--- src/rtl/alu_exec_pkg.sv ---
// Shared opcode, state and sizing definitions for the execute-stage ALU.
package alu_exec_pkg;

  localparam logic [2:0] OP_AND = 3'b000;
  localparam logic [2:0] OP_OR  = 3'b001;
  localparam logic [2:0] OP_ADD = 3'b010;
  localparam logic [2:0] OP_SUB = 3'b110;
  localparam logic [2:0] OP_SLT = 3'b111;
  localparam logic [2:0] OP_MUL = 3'b011;

  typedef enum logic [1:0] {
    ST_IDLE = 2'd0,
    ST_MUL  = 2'd1,
    ST_DONE = 2'd2
  } alu_state_t;

  function automatic int cnt_width(input int width);
    return (width > 1) ? $clog2(width) : 1;
  endfunction

endpackage

--- src/rtl/alu_exec_unit_if.sv ---
// Start/busy/done request bus between the pipeline controller and the execute ALU.
interface alu_exec_unit_if #(parameter int WIDTH = 32);
  logic             start;
  logic [2:0]       alu_operation;
  logic [WIDTH-1:0] a;
  logic [WIDTH-1:0] b;
  logic [WIDTH-1:0] result;
  logic             zero;
  logic             busy;
  logic             done;

  modport master (output start, alu_operation, a, b,
                  input  result, zero, busy, done);
  modport slave  (input  start, alu_operation, a, b,
                  output result, zero, busy, done);
endinterface

--- src/rtl/alu_exec_unit_seq_multiplier.sv ---
// Shift-add multiplier datapath: one partial-product add per step, low WIDTH bits only.
// ALU_EXEC_EARLY_TERM_EN ends the sequence once the remaining multiplier bits are all zero.
module seq_multiplier
  import alu_exec_pkg::*;
#(
  parameter int WIDTH = 32
) (
  input  logic             clk,
  input  logic             rst,
  input  logic             load,
  input  logic [WIDTH-1:0] a,
  input  logic [WIDTH-1:0] b,
  input  logic             step,
  output logic [WIDTH-1:0] product,
  output logic             last
);
  localparam int CW = cnt_width(WIDTH);
  localparam logic [CW-1:0] LAST_CNT = CW'(WIDTH - 1);

  logic [WIDTH-1:0] mcand_q, mplier_q, acc_q, addend;
  logic [CW-1:0]    count_q;

  assign addend  = mplier_q[0] ? mcand_q : '0;
  // product already includes this step's add so completion needs no extra cycle
  assign product = acc_q + addend;

`ifdef ALU_EXEC_EARLY_TERM_EN
  assign last = (mplier_q[WIDTH-1:1] == '0) || (count_q == LAST_CNT);
`else
  assign last = (count_q == LAST_CNT);
`endif

  always_ff @(posedge clk or posedge rst) begin
    if (rst) begin
      mcand_q  <= '0;
      mplier_q <= '0;
      acc_q    <= '0;
      count_q  <= '0;
    end else if (load) begin
      mcand_q  <= a;
      mplier_q <= b;
      acc_q    <= '0;
      count_q  <= '0;
    end else if (step) begin
      acc_q    <= product;
      mcand_q  <= mcand_q << 1;
      mplier_q <= mplier_q >> 1;
      count_q  <= count_q + CW'(1);
    end
  end
endmodule

--- src/rtl/alu_exec_unit.sv ---
// Execute-stage ALU: single-cycle logic/arith ops plus a multi-cycle MUL behind start/busy/done.
// Optional macro ALU_EXEC_EARLY_TERM_EN (in seq_multiplier) shortens MUL latency.
//   state   | meaning
//   ST_IDLE | waiting for start
//   ST_MUL  | shift-add multiply in progress, busy=1
//   ST_DONE | new result valid, done=1; start here is accepted back-to-back
module alu_exec_unit
  import alu_exec_pkg::*;
#(
  parameter int WIDTH = 32
) (
  input  logic           clk,
  input  logic           rst,
  alu_exec_unit_if.slave bus
);
  alu_state_t       state_q, state_d;
  logic [WIDTH-1:0] result_q, res_d, alu_value, mul_product;
  logic             zero_q, res_we, mul_load, mul_step, mul_last;

  seq_multiplier #(.WIDTH(WIDTH)) u_mul (
    .clk     (clk),
    .rst     (rst),
    .load    (mul_load),
    .a       (bus.a),
    .b       (bus.b),
    .step    (mul_step),
    .product (mul_product),
    .last    (mul_last)
  );

  always_comb begin
    alu_value = '0;
    case (bus.alu_operation)
      OP_AND:  alu_value = bus.a & bus.b;
      OP_OR:   alu_value = bus.a | bus.b;
      OP_ADD:  alu_value = bus.a + bus.b;
      OP_SUB:  alu_value = bus.a - bus.b;
      OP_SLT:  alu_value = {{(WIDTH-1){1'b0}}, ($signed(bus.a) < $signed(bus.b))};
      default: alu_value = '0;
    endcase
  end

  always_comb begin
    state_d  = state_q;
    res_we   = 1'b0;
    res_d    = alu_value;
    mul_load = 1'b0;
    mul_step = 1'b0;
    case (state_q)
      ST_IDLE, ST_DONE: begin
        if (bus.start) begin
          if (bus.alu_operation == OP_MUL) begin
            mul_load = 1'b1;
            state_d  = ST_MUL;
          end else begin
            res_we  = 1'b1;
            state_d = ST_DONE;
          end
        end else begin
          state_d = ST_IDLE;
        end
      end
      ST_MUL: begin
        mul_step = 1'b1;
        if (mul_last) begin
          res_we  = 1'b1;
          res_d   = mul_product;
          state_d = ST_DONE;
        end
      end
      default: state_d = ST_IDLE;
    endcase
  end

  always_ff @(posedge clk or posedge rst) begin
    if (rst) begin
      state_q  <= ST_IDLE;
      result_q <= '0;
      zero_q   <= 1'b0;
    end else begin
      state_q <= state_d;
      if (res_we) begin
        result_q <= res_d;
        zero_q   <= (res_d == '0);
      end
    end
  end

  assign bus.result = result_q;
  assign bus.zero   = zero_q;
  assign bus.busy   = (state_q == ST_MUL);
  assign bus.done   = (state_q == ST_DONE);
endmodule
--- src/flat_wrapper.sv ---
// flat-port wrapper written by rule: the top's interface ports become plain ports
module alu_exec_unit_flat import alu_exec_pkg::*;
#(
  parameter int WIDTH = 32
)
  (clk, rst, bus_start, bus_alu_operation, bus_a, bus_b, bus_result, bus_zero, bus_busy, bus_done);
  alu_exec_unit_if #(.WIDTH(WIDTH)) bus_i ();
  input  logic clk;
  input  logic rst;
  input wire logic [$bits(bus_i.start)-1:0] bus_start;
  input wire logic [$bits(bus_i.alu_operation)-1:0] bus_alu_operation;
  input wire logic [$bits(bus_i.a)-1:0] bus_a;
  input wire logic [$bits(bus_i.b)-1:0] bus_b;
  output wire logic [$bits(bus_i.result)-1:0] bus_result;
  output wire logic [$bits(bus_i.zero)-1:0] bus_zero;
  output wire logic [$bits(bus_i.busy)-1:0] bus_busy;
  output wire logic [$bits(bus_i.done)-1:0] bus_done;
  assign bus_i.start = bus_start;
  assign bus_i.alu_operation = bus_alu_operation;
  assign bus_i.a = bus_a;
  assign bus_i.b = bus_b;
  assign bus_result = bus_i.result;
  assign bus_zero = bus_i.zero;
  assign bus_busy = bus_i.busy;
  assign bus_done = bus_i.done;
  alu_exec_unit #(.WIDTH(WIDTH)) u_core (.clk(clk), .rst(rst), .bus(bus_i));
endmodule
--- config.mk ---
export PLATFORM = ihp-sg13g2
export DESIGN_NAME = alu_exec_unit_flat
export DESIGN_NICKNAME = d
export VERILOG_FILES = /design/src/rtl/alu_exec_pkg.sv /design/src/rtl/alu_exec_unit_if.sv /design/src/rtl/alu_exec_unit_seq_multiplier.sv /design/src/rtl/alu_exec_unit.sv /design/src/flat_wrapper.sv
export SDC_FILE = /design/constraint.sdc
export NUM_CORES = 1
export LEC_CHECK = 0
export ABC_AREA = 1
export BUFFER_PORTS_ARGS = -buffer_cell sg13g2_buf_2
export CORE_MARGIN = 25
export CORE_UTILIZATION = 45
export DETAILED_ROUTE_END_ITERATION = 10
export GPL_TIMING_DRIVEN = 0
export PLACE_DENSITY = 0.62
export REMOVE_ABC_BUFFERS = 1
export SYNTH_ARGS = -nofsm -noshare
export SYNTH_HDL_FRONTEND = slang
export SYNTH_SLANG_ARGS = --single-unit
--- constraint.sdc ---
create_clock -name clk -period 6.2 [get_ports clk]
set_clock_uncertainty 0.1 [all_clocks]
set_input_delay 0 -clock clk [delete_from_list [all_inputs] [get_ports clk]]
set_output_delay 0 -clock clk [all_outputs]
set_load 0.01 [all_outputs]
# After elaboration in Yosys (flattened, before gate mapping)
# Cells that the tools add are included.
# Widths: inputs -> output; s select.
[classes]
n_addsub = 4
magnitude_cmp = 1
n_eq_ne = 9
mux = 24
n_bitwise = 2
reduce_logical = 5
[ops]
columns = ["cell", "count"]
rows = [
  ["$mux 32", 9],
  ["$pmux 32 s5", 1],
  ["$add 32x32->32", 2],
  ["$and 32x32->32", 1],
  ["$logic_not 32->1", 1],
  ["$lt 32x32->1", 1],
  ["$or 32x32->32", 1],
  ["$sub 32x32->32", 1],
  ["$mux 5", 2],
  ["$mux 1", 7],
  ["$eq 3x2->1 const B", 2],
  ["$eq 3x3->1 const B", 2],
  ["$mux 2", 3],
  ["$add 5x1->5 const B", 1],
  ["$eq 5x5->1 const B", 1],
  ["$pmux 2 s2", 1],
  ["$eq 3x1->1 const B", 1],
  ["$logic_not 3->1", 1],
  ["$eq 2x1->1 const B", 1],
  ["$eq 2x2->1 const B", 1],
  ["$logic_not 2->1", 1],
  ["$ne 2x1->1 const B", 1],
  ["$pmux 1 s2", 1],
  ["$reduce_bool 2->1", 1],
  ["$reduce_or 2->1", 1],
]
[totals]
ff_bits = 136
in_bits = 70
out_inout_bits = 35
elab_cells = 52

# Longest topological paths before layout
# Gate-level depths: netlist (run 1).
[depth]
ltp_word = 5
ltp_mapped = 47
mapped_depth_nobuf = 47

# Hierarchy
# From an unflattened synthesis (run 1), not the netlist that was laid out.
[unflattened]
cells_unflattened = 1506
hier_area_um2 = 18759.4
[by_module_without_submodules]
columns = ["module", "instances", "cells_each", "area_each_um2", "seq_area_each_um2"]
rows = [
  ["seq_multiplier", 1, 714, 10415.5, 4947.9],
  ["alu_exec_unit", 1, 792, 8343.9, 1714.6],
]

# Worst setup path after synthesis (run 1)
# OpenSTA, ideal clock, no wires.
[synth_path]
kind = "register to register"
from = "register u_core.u_mul.mcand_q[0]"
to = "register u_core.zero_q, in the netlist u_core.bus.zero"
setup_time_ns = 0.117
arrival_ns = 2.605
slack_ns = 3.378
path_stages_with_launch = 36
n_path_buf = 0
path_cell_list = "dfrbpq_1 nand3_1 o21ai_1 nand2_2 nand3b_1 nand3_1 nand2_2 nand2_2 nand2_2 nand2_2 nand2_2 nand3_1 nand3_1 nand3_1 nand2_2 nand3_1 nand2_2 nand3_1 nand2_2 nand3_1 nand2_2 nand2_2 nand2_2 nand3_1 nand2_2 nand3_1 nor2b_1 nor2_2 a21oi_2 nor2_2 nand2_1 a21oi_1 nand2_2 nor2b_2 nand3_1 nand2_2"
[synth_via]
elab_chain_len = 5
[synth_rtl]
columns = ["item", "line", "rtl"]
rows = [
  ["start, declared", "alu_exec_unit_seq_multiplier.sv:20", "logic [WIDTH-1:0] mcand_q, mplier_q, acc_q, addend;"],
  ["start signal, assigned", "alu_exec_unit_seq_multiplier.sv:46", "mcand_q <= mcand_q << 1;"],
  ["$mux 32", "alu_exec_unit_seq_multiplier.sv:23", "assign addend = mplier_q[0] ? mcand_q : '0;"],
  ["$add 32x32->32", "alu_exec_unit_seq_multiplier.sv:25", "assign product = acc_q + addend;"],
  ["$mux 32", "alu_exec_unit.sv:65", "if (mul_last) begin"],
  ["$mux 32", "alu_exec_unit.sv:49", "case (state_q)"],
  ["$logic_not 32->1", "alu_exec_unit.sv:84", "zero_q <= (res_d == '0);"],
  ["end signal, assigned", "alu_exec_unit.sv:84", ""],
  ["end, declared", "alu_exec_unit.sv:18", "logic zero_q, res_we, mul_load, mul_step, mul_last;"],
]
# Every way passes these cells.
# A chain may end at the register's enable or synchronous reset.

==> flow_metrics.py, run 1 <==
metrics = {
    "flow_run": {
        "maxCapViolCount": 0,
    },
    "routing": {
        "dr_wl_metal3_microns": 23680,
        "remaining_drc_errors": 0,
        "viasPerCell": 6.264,
        "wl_per_cell_microns": 28.29,
        "wl_metal4_microns": 2444,
        "vias": 11330,
        "wl_metal2_microns": 25030,
        "ant_nets": 0,
        "drt_iter0_markers": 669,
        "routed_wl_microns": 51180,
        "drtPass1Iterations": 4,
    },
    "placement": {
        "gp_congestion": 0.5474,
        "dp.cells": 1685,
        "io_buffers": 104,
        "placed_area_sq_um": 19900,
        "dp_hpwl_microns": 40150,
    },
    "synthesis": {
        "yosys.area_share.simple": 0.3176,
        "yosysMostFrequentCell": "inv_1",
        "synth_comb_area_leader": "simple AND/OR/NAND/NOR gates",
        "syn_inst": 1522,
        "synth_mux_area_frac": 0.007875,
        "yosys_most_used_dff": "dfrbpq_1",
        "synthXorXnorAreaFrac": 0.02567,
        "ys_warn_count": 1,
        "syn_area_sq_um": 18660,
        "synth_top_area_share": 0.3570,
        "synth.avg_cell_area_sq_um": 12.26,
        "synth_compound_area_frac": 0.1982,
        "ys_ff_latch": 136,
        "yosys.area.top_type": "dfrbpq_1",
        "ys_types": 32,
        "synth.area.top_cells": "dfrbpq_1, o21ai_1, nand2_1, nand3_1, inv_1",
        "ys_top_cells_by_count": "inv_1, nand2_1, o21ai_1, nor2_1, dfrbpq_1",
        "yosysSeqAreaShare": 0.3570,
    },
    "timing": {
        "max_freq_ghz": 0.2048,
        "post-route-period-util": 0.7877,
        "tns_ns": 0,
        "holdWs_ns": 0.01784,
        "setup_viol": 0,
        "drv_fanout": 1,
        "hold_violations": 0,
        "worst_pin_slew_ns": 0.6672,
        "slew_violations": 0,
        "period_needed_ns": 4.884,
        "relSlewSlack": 0.7339,
        "rsz0062_at_grt": "false",
    },
    "cts": {
        "cts_tree": "done",
        "htree_levels": 5,
        "clock_path_buffers": 3,
        "post-cts-setup-buffer-count": 0,
        "clock-sinks": 136,
        "clock_latency_ns": 0.38,
        "clk_pin_slew_ns": 0.03,
        "cts_made_buffers": 49,
        "root_buffer": "buf_8",
    },
    "grt": {
        "grt_pass1_vias": 11200,
        "grt_first_pass_wirelength_microns": 77470,
        "grt_overflow_total": 0,
        "grt_max_degree": 17,
        "grt_usage": 0.1037,
        "antenna_found_initial": 0,
    },
    "die": {
        "taps": 0,
        "core_area_sq_um": 40680,
        "initial_utilization": 0.4589,
        "die_height_microns": 253.7,
        "fp-row-count": 53,
        "fp.dieW_microns": 253.7,
        "die_area_sq_um": 64340,
        "ioPinCount": 105,
    },
    "critical_path": {
        "path_buf_inv": 8,
        "worst-path-max-fanout": 8,
        "path_depth": 36,
        "crit_type": "flip-flop to flip-flop",
        "required_ns": 6.36,
        "slowest_stage": "buf_1",
        "cp_data_arrival_time_ns": 5.04,
        "r2r_cells": 36,
        "worst_path_dominant_cell_family": "simple AND/OR/NAND/NOR gates",
        "startpoint_type": "flip-flop",
        "worst_setup_path_end_kind": "flip-flop",
        "worst_path_largest_cell_delay_ns": 0.28,
    },
    "power": {
        "power.density_nw_per_um2": 166.5,
        "p_int_mw": 2.731,
        "p_comb_frac": 0.248,
        "switchingPower_mw": 1.022,
        "peakVddDrop_mv": 8.082,
        "total_power_mw": 3.754,
        "seq_power_share": 0.456,
        "p_leak_nw": 1259,
        "switching_share": 0.2723,
        "pwr-share-clk": 0.296,
    },
    "run_status": {
        "violations": "max-fanout violations",
        "outcome": "finished with violations",
    },
    "layout": {
        "fin_nets": 1873,
        "final.fill_count": 2400,
        "final_area_sq_um": 22540,
        "stdcell_count": 1809,
        "drive_gt1_frac": 0.1426,
        "area_growth_pct": 20.77,
        "n_antenna_cell": 0,
    },
    "worst_hold_path": {
        "hp-class": "input pin to asynchronous set/reset pin",
    },
}
## through the flow
stage | setup slack (ns) | utilization
final | 1.316 | 0.5542
after global routing | 0.8524 | 0.5542
after CTS | 1.257 | 0.5542
after detailed placement | 1.279 | 0.4892
after global placement | -3.058 | 0.4689
after floorplan | 1.129 | -
## flip-flops by register name (all words and copies together), names as in the netlist
| register | cells |
|---|---|
| u_core.bus.result | 32 |
| u_core.bus.zero | 1 |
| u_core.state_q | 2 |
| u_core.u_mul.acc_q | 32 |
| u_core.u_mul.count_q | 5 |
| u_core.u_mul.mcand_q | 32 |
| u_core.u_mul.mplier_q | 32 |
## final cells by class
| type | count | area (sq um) | area share |
|---|---|---|---|
| clock buffers | 49 | 1504 | 0.06673 |
| clock inverters | 8 | 43.55 | 0.001932 |
| inverters | 220 | 1212 | 0.05377 |
| multi-input cells | 1111 | 10260 | 0.4549 |
| flip-flops and latches | 136 | 6662 | 0.2956 |
| repair buffers | 285 | 2865 | 0.1271 |
## layer usage
layer	vias to the layer above	share of wire	GRT usage
Metal1	5735	-	-
Metal2	5248	0.49	0.2458
Metal3	346	0.46	0.1734
Metal4	3	0.048	0.002876
Metal5	-	0.00039	0
## cell usage in the layout, fill, tap and decap left out, types with 3 or more instances in the layout
master / n
xnor2_1: 29
a22oi_1: 82
mux2_1: 7
buf_2: 104
dfrbpq_1: 136
buf_1: 114
inv_1: 222
nor2_2: 11
and2_1: 3
nand3_1: 132
nand2b_2: 6
nand3b_1: 11
a221oi_1: 8
nand2_2: 74
nand2b_1: 38
dlygate4sd3_1: 67
nor3_1: 29
xor2_1: 4
nor2_1: 137
a21oi_2: 5
buf_16: 16
o21ai_1: 157
a21oi_1: 122
buf_8: 33
and3_1: 6
inv_2: 5
nand2_1: 193
a21o_1: 7
nand4_1: 12
nor2b_1: 35
## tightest hold or removal path, stage by stage
cell and delay (ns):
buf_2 0.06, inv_1 0.11, buf_1 0.18
## cell families after synthesis
family                    Yosys count
xor gates and xnor gates           33
DFF                               136
muxes                               8
and+or+nand+nor                   689
AOI/OAI and AO/OA                 381
buffers and inverters             275
## power by group through the flow
stage	sequential, mW	clock [mW]	combinational, mW
5_1_grt	1.73	1.16	1.04
3_5_place_dp	1.72	0	0.890
2_1_floorplan	1.71	0	0.628
6_report	1.71	1.11	0.932
4_1_cts	1.71	1.12	0.925
3_3_place_gp	1.74	0	0.837
## repair_timing
action,in CTS,in global routing
hold endpoints to repair,69,0
hold buffers,67,0
endpoints found under the setup margin,0,0
gates resized for setup,0,0
## worst paths after layout
kind / startpoint / endpoint / slack (ns)
max in group asynchronous: rst / u_core.u_mul.mplier_q[21] / 5.13
worst max register to register: u_core.state_q[0] / u_core.bus.zero / 1.32
worst max-delay path: u_core.state_q[0] / u_core.bus.zero / 1.32
min in group clk: bus_start / u_core.bus.result[1] / 0.06
worst min register to register: u_core.bus.result[1] / u_core.bus.result[1] / 0.19
worst min-delay path: rst / u_core.u_mul.acc_q[6] / 0.02
(Power assumes the default switching activity.)
==> inputs of run 2 (changes only) <==
- clock period: 6.2 -> 4.9 ns (I/O delays scaled with it)
==> flow_metrics.py, run 2 (synthesized netlist as in run 1, its figures left out) <==
metrics = {
    "run_status": {
        "outcome": "finished with violations",
        "violations": "max-fanout violations",
    },
    "power": {
        "switching_share": 0.2726,
        "p_int_mw": 3.456,
        "power.density_nw_per_um2": 210.7,
        "p_leak_nw": 1258,
        "seq_power_share": 0.455,
        "pwr-share-clk": 0.296,
        "switchingPower_mw": 1.296,
        "total_power_mw": 4.753,
        "p_comb_frac": 0.248,
        "peakVddDrop_mv": 10.32,
    },
    "die": {
        "die_height_microns": 253.7,
        "core_area_sq_um": 40680,
        "initial_utilization": 0.4589,
        "ioPinCount": 105,
        "fp.dieW_microns": 253.7,
        "taps": 0,
        "die_area_sq_um": 64340,
        "fp-row-count": 53,
    },
    "critical_path": {
        "worst-path-max-fanout": 8,
        "crit_type": "flip-flop to flip-flop",
        "worst_path_largest_cell_delay_ns": 0.18,
        "crit_top_cell": "nand2_1",
        "worst_setup_path_end_kind": "flip-flop",
        "cp_data_arrival_time_ns": 4.64,
        "slowest_stage": "dfrbpq_1",
        "required_ns": 5.06,
        "startpoint_type": "flip-flop",
    },
    "timing": {
        "slew_violations": 0,
        "drv_fanout": 1,
        "hold_violations": 0,
        "period_needed_ns": 4.485,
        "tns_ns": 0,
        "post-route-period-util": 0.9153,
        "rsz0062_at_grt": "false",
        "holdWs_ns": 0.02607,
        "max_freq_ghz": 0.2230,
        "worst_pin_slew_ns": 0.6406,
        "relSlewSlack": 0.7445,
        "setup_viol": 0,
    },
    "layout": {
        "area_growth_pct": 20.89,
        "fin_nets": 1873,
        "n_antenna_cell": 0,
        "drive_gt1_frac": 0.1459,
        "final_core_util": 0.5547,
        "final_area_sq_um": 22560,
        "final.fill_count": 2401,
        "layout_commonest_cell": "inv_1",
        "layout_common_cells": "inv_1, nand2_1, o21ai_1",
    },
    "grt": {
        "grt_first_pass_wirelength_microns": 77470,
        "grt_usage": 0.1037,
        "grt_overflow_total": 0,
        "grt_pass1_vias": 11200,
        "antenna_found_initial": 0,
        "grt_max_degree": 17,
    },
    "routing": {
        "wl_metal4_microns": 2449,
        "ant_nets": 0,
        "wl_metal2_microns": 25030,
        "remaining_drc_errors": 0,
        "wl_per_cell_microns": 28.30,
        "dr_wl_metal3_microns": 23680,
        "drtPass1Iterations": 5,
        "routed_wl_microns": 51200,
        "drt_iter0_markers": 743,
        "vias": 11370,
        "viasPerCell": 6.284,
    },
    "cts": {
        "clock_path_buffers": 3,
        "clock_latency_ns": 0.38,
        "post-cts-setup-buffer-count": 0,
        "htree_levels": 5,
        "cts_made_buffers": 49,
        "root_buffer": "buf_8",
        "cts_tree": "done",
        "clk_pin_slew_ns": 0.02,
        "clock-sinks": 136,
    },
    "placement": {
        "placed_area_sq_um": 19900,
        "io_buffers": 104,
        "dp_hpwl_microns": 40150,
        "gp_congestion": 0.5474,
    },
    "worst_hold_path": {
        "hp-class": "input pin to asynchronous set/reset pin",
    },
    "flow_run": {
        "maxCapViolCount": 0,
    },
}
-- run 2: cell types whose count changed in the layout (fill, tap and decap cells not counted) --
cell	delta
buf_1	-5
buf_2	+4
buf_4	+1
nor3_1	-1
nor3_2	+1
-- run 2: power by group through the flow --
stage,clock [mW],sequential [mW],combinational (mW)
finish,1.41,2.16,1.18
global route,1.47,2.19,1.32
CTS,1.41,2.16,1.17
detailed placement,0,2.17,1.13
global placement,0,2.20,1.06
floorplan,0,2.17,0.795
-- run 2: critical path: cells and delay by family (launching register included) --
family / cells / cell delay (ns)
buffers and inverters: 8 / 1.07
AO/OA/AOI/OAI: 3 / 0.39
flip-flops: 1 / 0.18
AND/OR/NAND/NOR: 24 / 2.61
-- run 2: worst paths after layout --
check	startpoint	to	slack (ns)	cells after the start
max	u_core.state_q[0]	u_core.bus.zero	0.42	35
min	rst	u_core.u_mul.acc_q[6]	0.03	3
max reg2reg	u_core.state_q[0]	u_core.bus.zero	0.42	35
min reg2reg	u_core.bus.result[1]	u_core.bus.result[1]	0.19	2
max in group asynchronous	rst	u_core.u_mul.mplier_q[21]	3.84	6
min in group clk	bus_start	u_core.bus.result[1]	0.06	7
-- run 2: layer usage --
metal   share of wire  vias to the layer above  global-route usage
Metal4          0.048                        5            0.002876
Metal5        0.00068                        -                   0
Metal3           0.46                      334              0.1734
Metal1              -                     5736                   -
Metal2           0.49                     5293              0.2458
-- run 2: stage by stage --
| step | setup WS [ns] | std cells |
|---|---|---|
| after CTS | 0.03496 | 1809 |
| after detailed placement | -0.02145 | 1685 |
| after global placement | -4.358 | 1571 |
| final | 0.4151 | 1809 |
| after global routing | 0.02401 | 1809 |
| after floorplan | -0.1714 | 1467 |
-- run 2: what timing repair did --
action | CTS | global route
endpoints found under the hold margin | 69 | 0
gates resized for setup | 1 | 6
pin swaps | 0 | 0
hold buffers | 67 | 0
setup endpoints to repair | 1 | 1
-- run 2: cell type report --
cell class	count	area (sq um)	share of cell area
sequential	136	6662	0.2953
clock buffer	49	1504	0.06666
multi-input combinational	1111	10260	0.4548
clock inverter	8	43.55	0.001930
timing repair buffer	285	2879	0.1276
inverter	220	1212	0.05372
==> inputs of run 3 (changes only) <==
- clock period: 4.9 -> 5.02 ns (I/O delays scaled with it)
==> flow_metrics.py, run 3 (synthesized netlist as in run 1, its figures left out) <==
metrics = {
    "run_status": {
        "outcome": "finished with violations",
        "violations": "max-fanout violations",
    },
    "cts": {
        "cts_made_buffers": 49,
        "post-cts-setup-buffer-count": 0,
        "htree_levels": 5,
        "cts_tree": "done",
        "clk_pin_slew_ns": 0.02,
        "clock_path_buffers": 3,
        "clock_latency_ns": 0.38,
        "clock-sinks": 136,
        "root_buffer": "buf_8",
    },
    "critical_path": {
        "worst_setup_path_end_kind": "flip-flop",
        "timing.rr.end": "u_core.bus.zero",
        "crit_top_cell": "nand2_1",
        "slowest_stage": "buf_2",
        "r2r_cells": 35,
        "crit_type": "flip-flop to flip-flop",
        "worst_path_largest_cell_delay_ns": 0.20,
        "startpoint_type": "flip-flop",
        "required_ns": 5.18,
        "worst-path-max-fanout": 8,
        "r2r-start": "u_core.state_q[0]",
        "cp_data_arrival_time_ns": 4.73,
        "r2r_slack_ns": 0.45,
    },
    "grt": {
        "grt_pass1_vias": 11200,
        "grt_overflow_total": 0,
        "grt_max_degree": 17,
        "antenna_found_initial": 0,
        "grt_first_pass_wirelength_microns": 77470,
        "grt_usage": 0.1037,
    },
    "timing": {
        "tns_ns": 0,
        "max_freq_ghz": 0.2187,
        "hold_violations": 0,
        "setup_viol": 0,
        "rsz0062_at_grt": "false",
        "slew_violations": 0,
        "drv_fanout": 1,
        "holdWs_ns": 0.02603,
        "period_needed_ns": 4.572,
        "worst_pin_slew_ns": 0.6396,
        "post-route-period-util": 0.9107,
        "relSlewSlack": 0.7449,
    },
    "worst_hold_path": {
        "hp-class": "input pin to asynchronous set/reset pin",
    },
    "die": {
        "die_height_microns": 253.7,
        "core_area_sq_um": 40680,
        "die_area_sq_um": 64340,
        "taps": 0,
        "fp-row-count": 53,
        "initial_utilization": 0.4589,
        "ioPinCount": 105,
        "fp.dieW_microns": 253.7,
    },
    "routing": {
        "drt_iter0_markers": 726,
        "remaining_drc_errors": 0,
        "drtPass1Iterations": 5,
        "wl_per_cell_microns": 28.33,
        "vias": 11330,
        "wl_metal4_microns": 2378,
        "viasPerCell": 6.263,
        "wl_metal2_microns": 25140,
        "dr_wl_metal3_microns": 23690,
        "routed_wl_microns": 51240,
        "ant_nets": 0,
    },
    "flow_run": {
        "maxCapViolCount": 0,
    },
    "layout": {
        "final.fill_count": 2400,
        "multi_input_area_sq_um": 10260,
        "seqCellArea_sq_um": 6662,
        "n_antenna_cell": 0,
        "final_area_sq_um": 22550,
        "layout_common_cells": "inv_1, nand2_1, o21ai_1",
        "area_growth_pct": 20.82,
        "stdcell_count": 1809,
        "drive_gt1_frac": 0.1454,
        "fin_nets": 1873,
        "layout_commonest_cell": "inv_1",
    },
    "power": {
        "pwr-share-clk": 0.297,
        "power.density_nw_per_um2": 205.7,
        "peakVddDrop_mv": 10.07,
        "switching_share": 0.2727,
        "p_comb_frac": 0.248,
        "total_power_mw": 4.640,
        "p_int_mw": 3.373,
        "seq_power_share": 0.455,
        "p_leak_nw": 1259,
        "switchingPower_mw": 1.265,
    },
    "placement": {
        "dp_hpwl_microns": 40150,
        "io_buffers": 104,
        "gp_congestion": 0.5474,
        "placed_area_sq_um": 19900,
        "dp.cells": 1685,
    },
}
## run 3: cell count changes in the layout (fill, tap and decap cells not counted)
cell / before / now
buf_4: 1 / 0
nor3_1: 28 / 29
nor3_2: 1 / 0
buf_2: 108 / 109
## run 3: stage by stage
step | setup WS, ns | util
after floorplan | -0.05137 | -
after global placement | -4.238 | 0.4689
after detailed placement | 0.09855 | 0.4892
after CTS | 0.07682 | 0.5542
after global routing | 0.03370 | 0.5544
final | 0.4481 | 0.5544
## run 3: how the worst max path moves through the flow
stage | endpoint | startpoint | depth (start not counted)
2_1_floorplan | u_core.bus.zero | u_core.state_q[0] | 28
3_3_place_gp | u_core.bus.zero | u_core.state_q[0] | 27
3_5_place_dp | u_core.bus.zero | u_core.state_q[0] | 35
4_1_cts | u_core.bus.zero | u_core.state_q[0] | 35
6_report | u_core.bus.zero | u_core.state_q[0] | 35
5_1_grt | u_core.bus.zero | u_core.state_q[0] | 35
## run 3: power groups by stage
stage,Sequential [mW],Combinational [mW],Clock (mW)
finish,2.11,1.15,1.38
global route,2.14,1.29,1.44
CTS,2.11,1.14,1.38
detailed placement,2.12,1.10,0
global placement,2.15,1.03,0
floorplan,2.11,0.776,0
## run 3: final cells by class
cell class,instances,share of cell area
flip-flops and latches,136,0.2954
inverters,220,0.05375
multi-input cells,1111,0.4547
repair buffers,285,0.1274
clock inverters,8,0.001931
clock buffers,49,0.06670
## run 3: repair_timing
action / CTS / global route
endpoints found under the setup margin: 0 / 1
hold buffers: 67 / 0
resized for setup: 0 / 5
endpoints found under the hold margin: 69 / 0
## run 3: layer usage
layer | GRT usage | share of wire | vias up
Metal4 | 0.002876 | 0.046 | 3
Metal5 | 0 | 0.00062 | -
Metal3 | 0.1734 | 0.46 | 307
Metal1 | - | - | 5736
Metal2 | 0.2458 | 0.49 | 5283
## run 3: critical path: cells and delay by family, from the launching register on
family / cells / cell delay (ns)
buffers and inverters: 8 / 1.13
flip-flops: 1 / 0.18
AO/OA/AOI/OAI: 3 / 0.39
AND/OR/NAND/NOR: 24 / 2.64
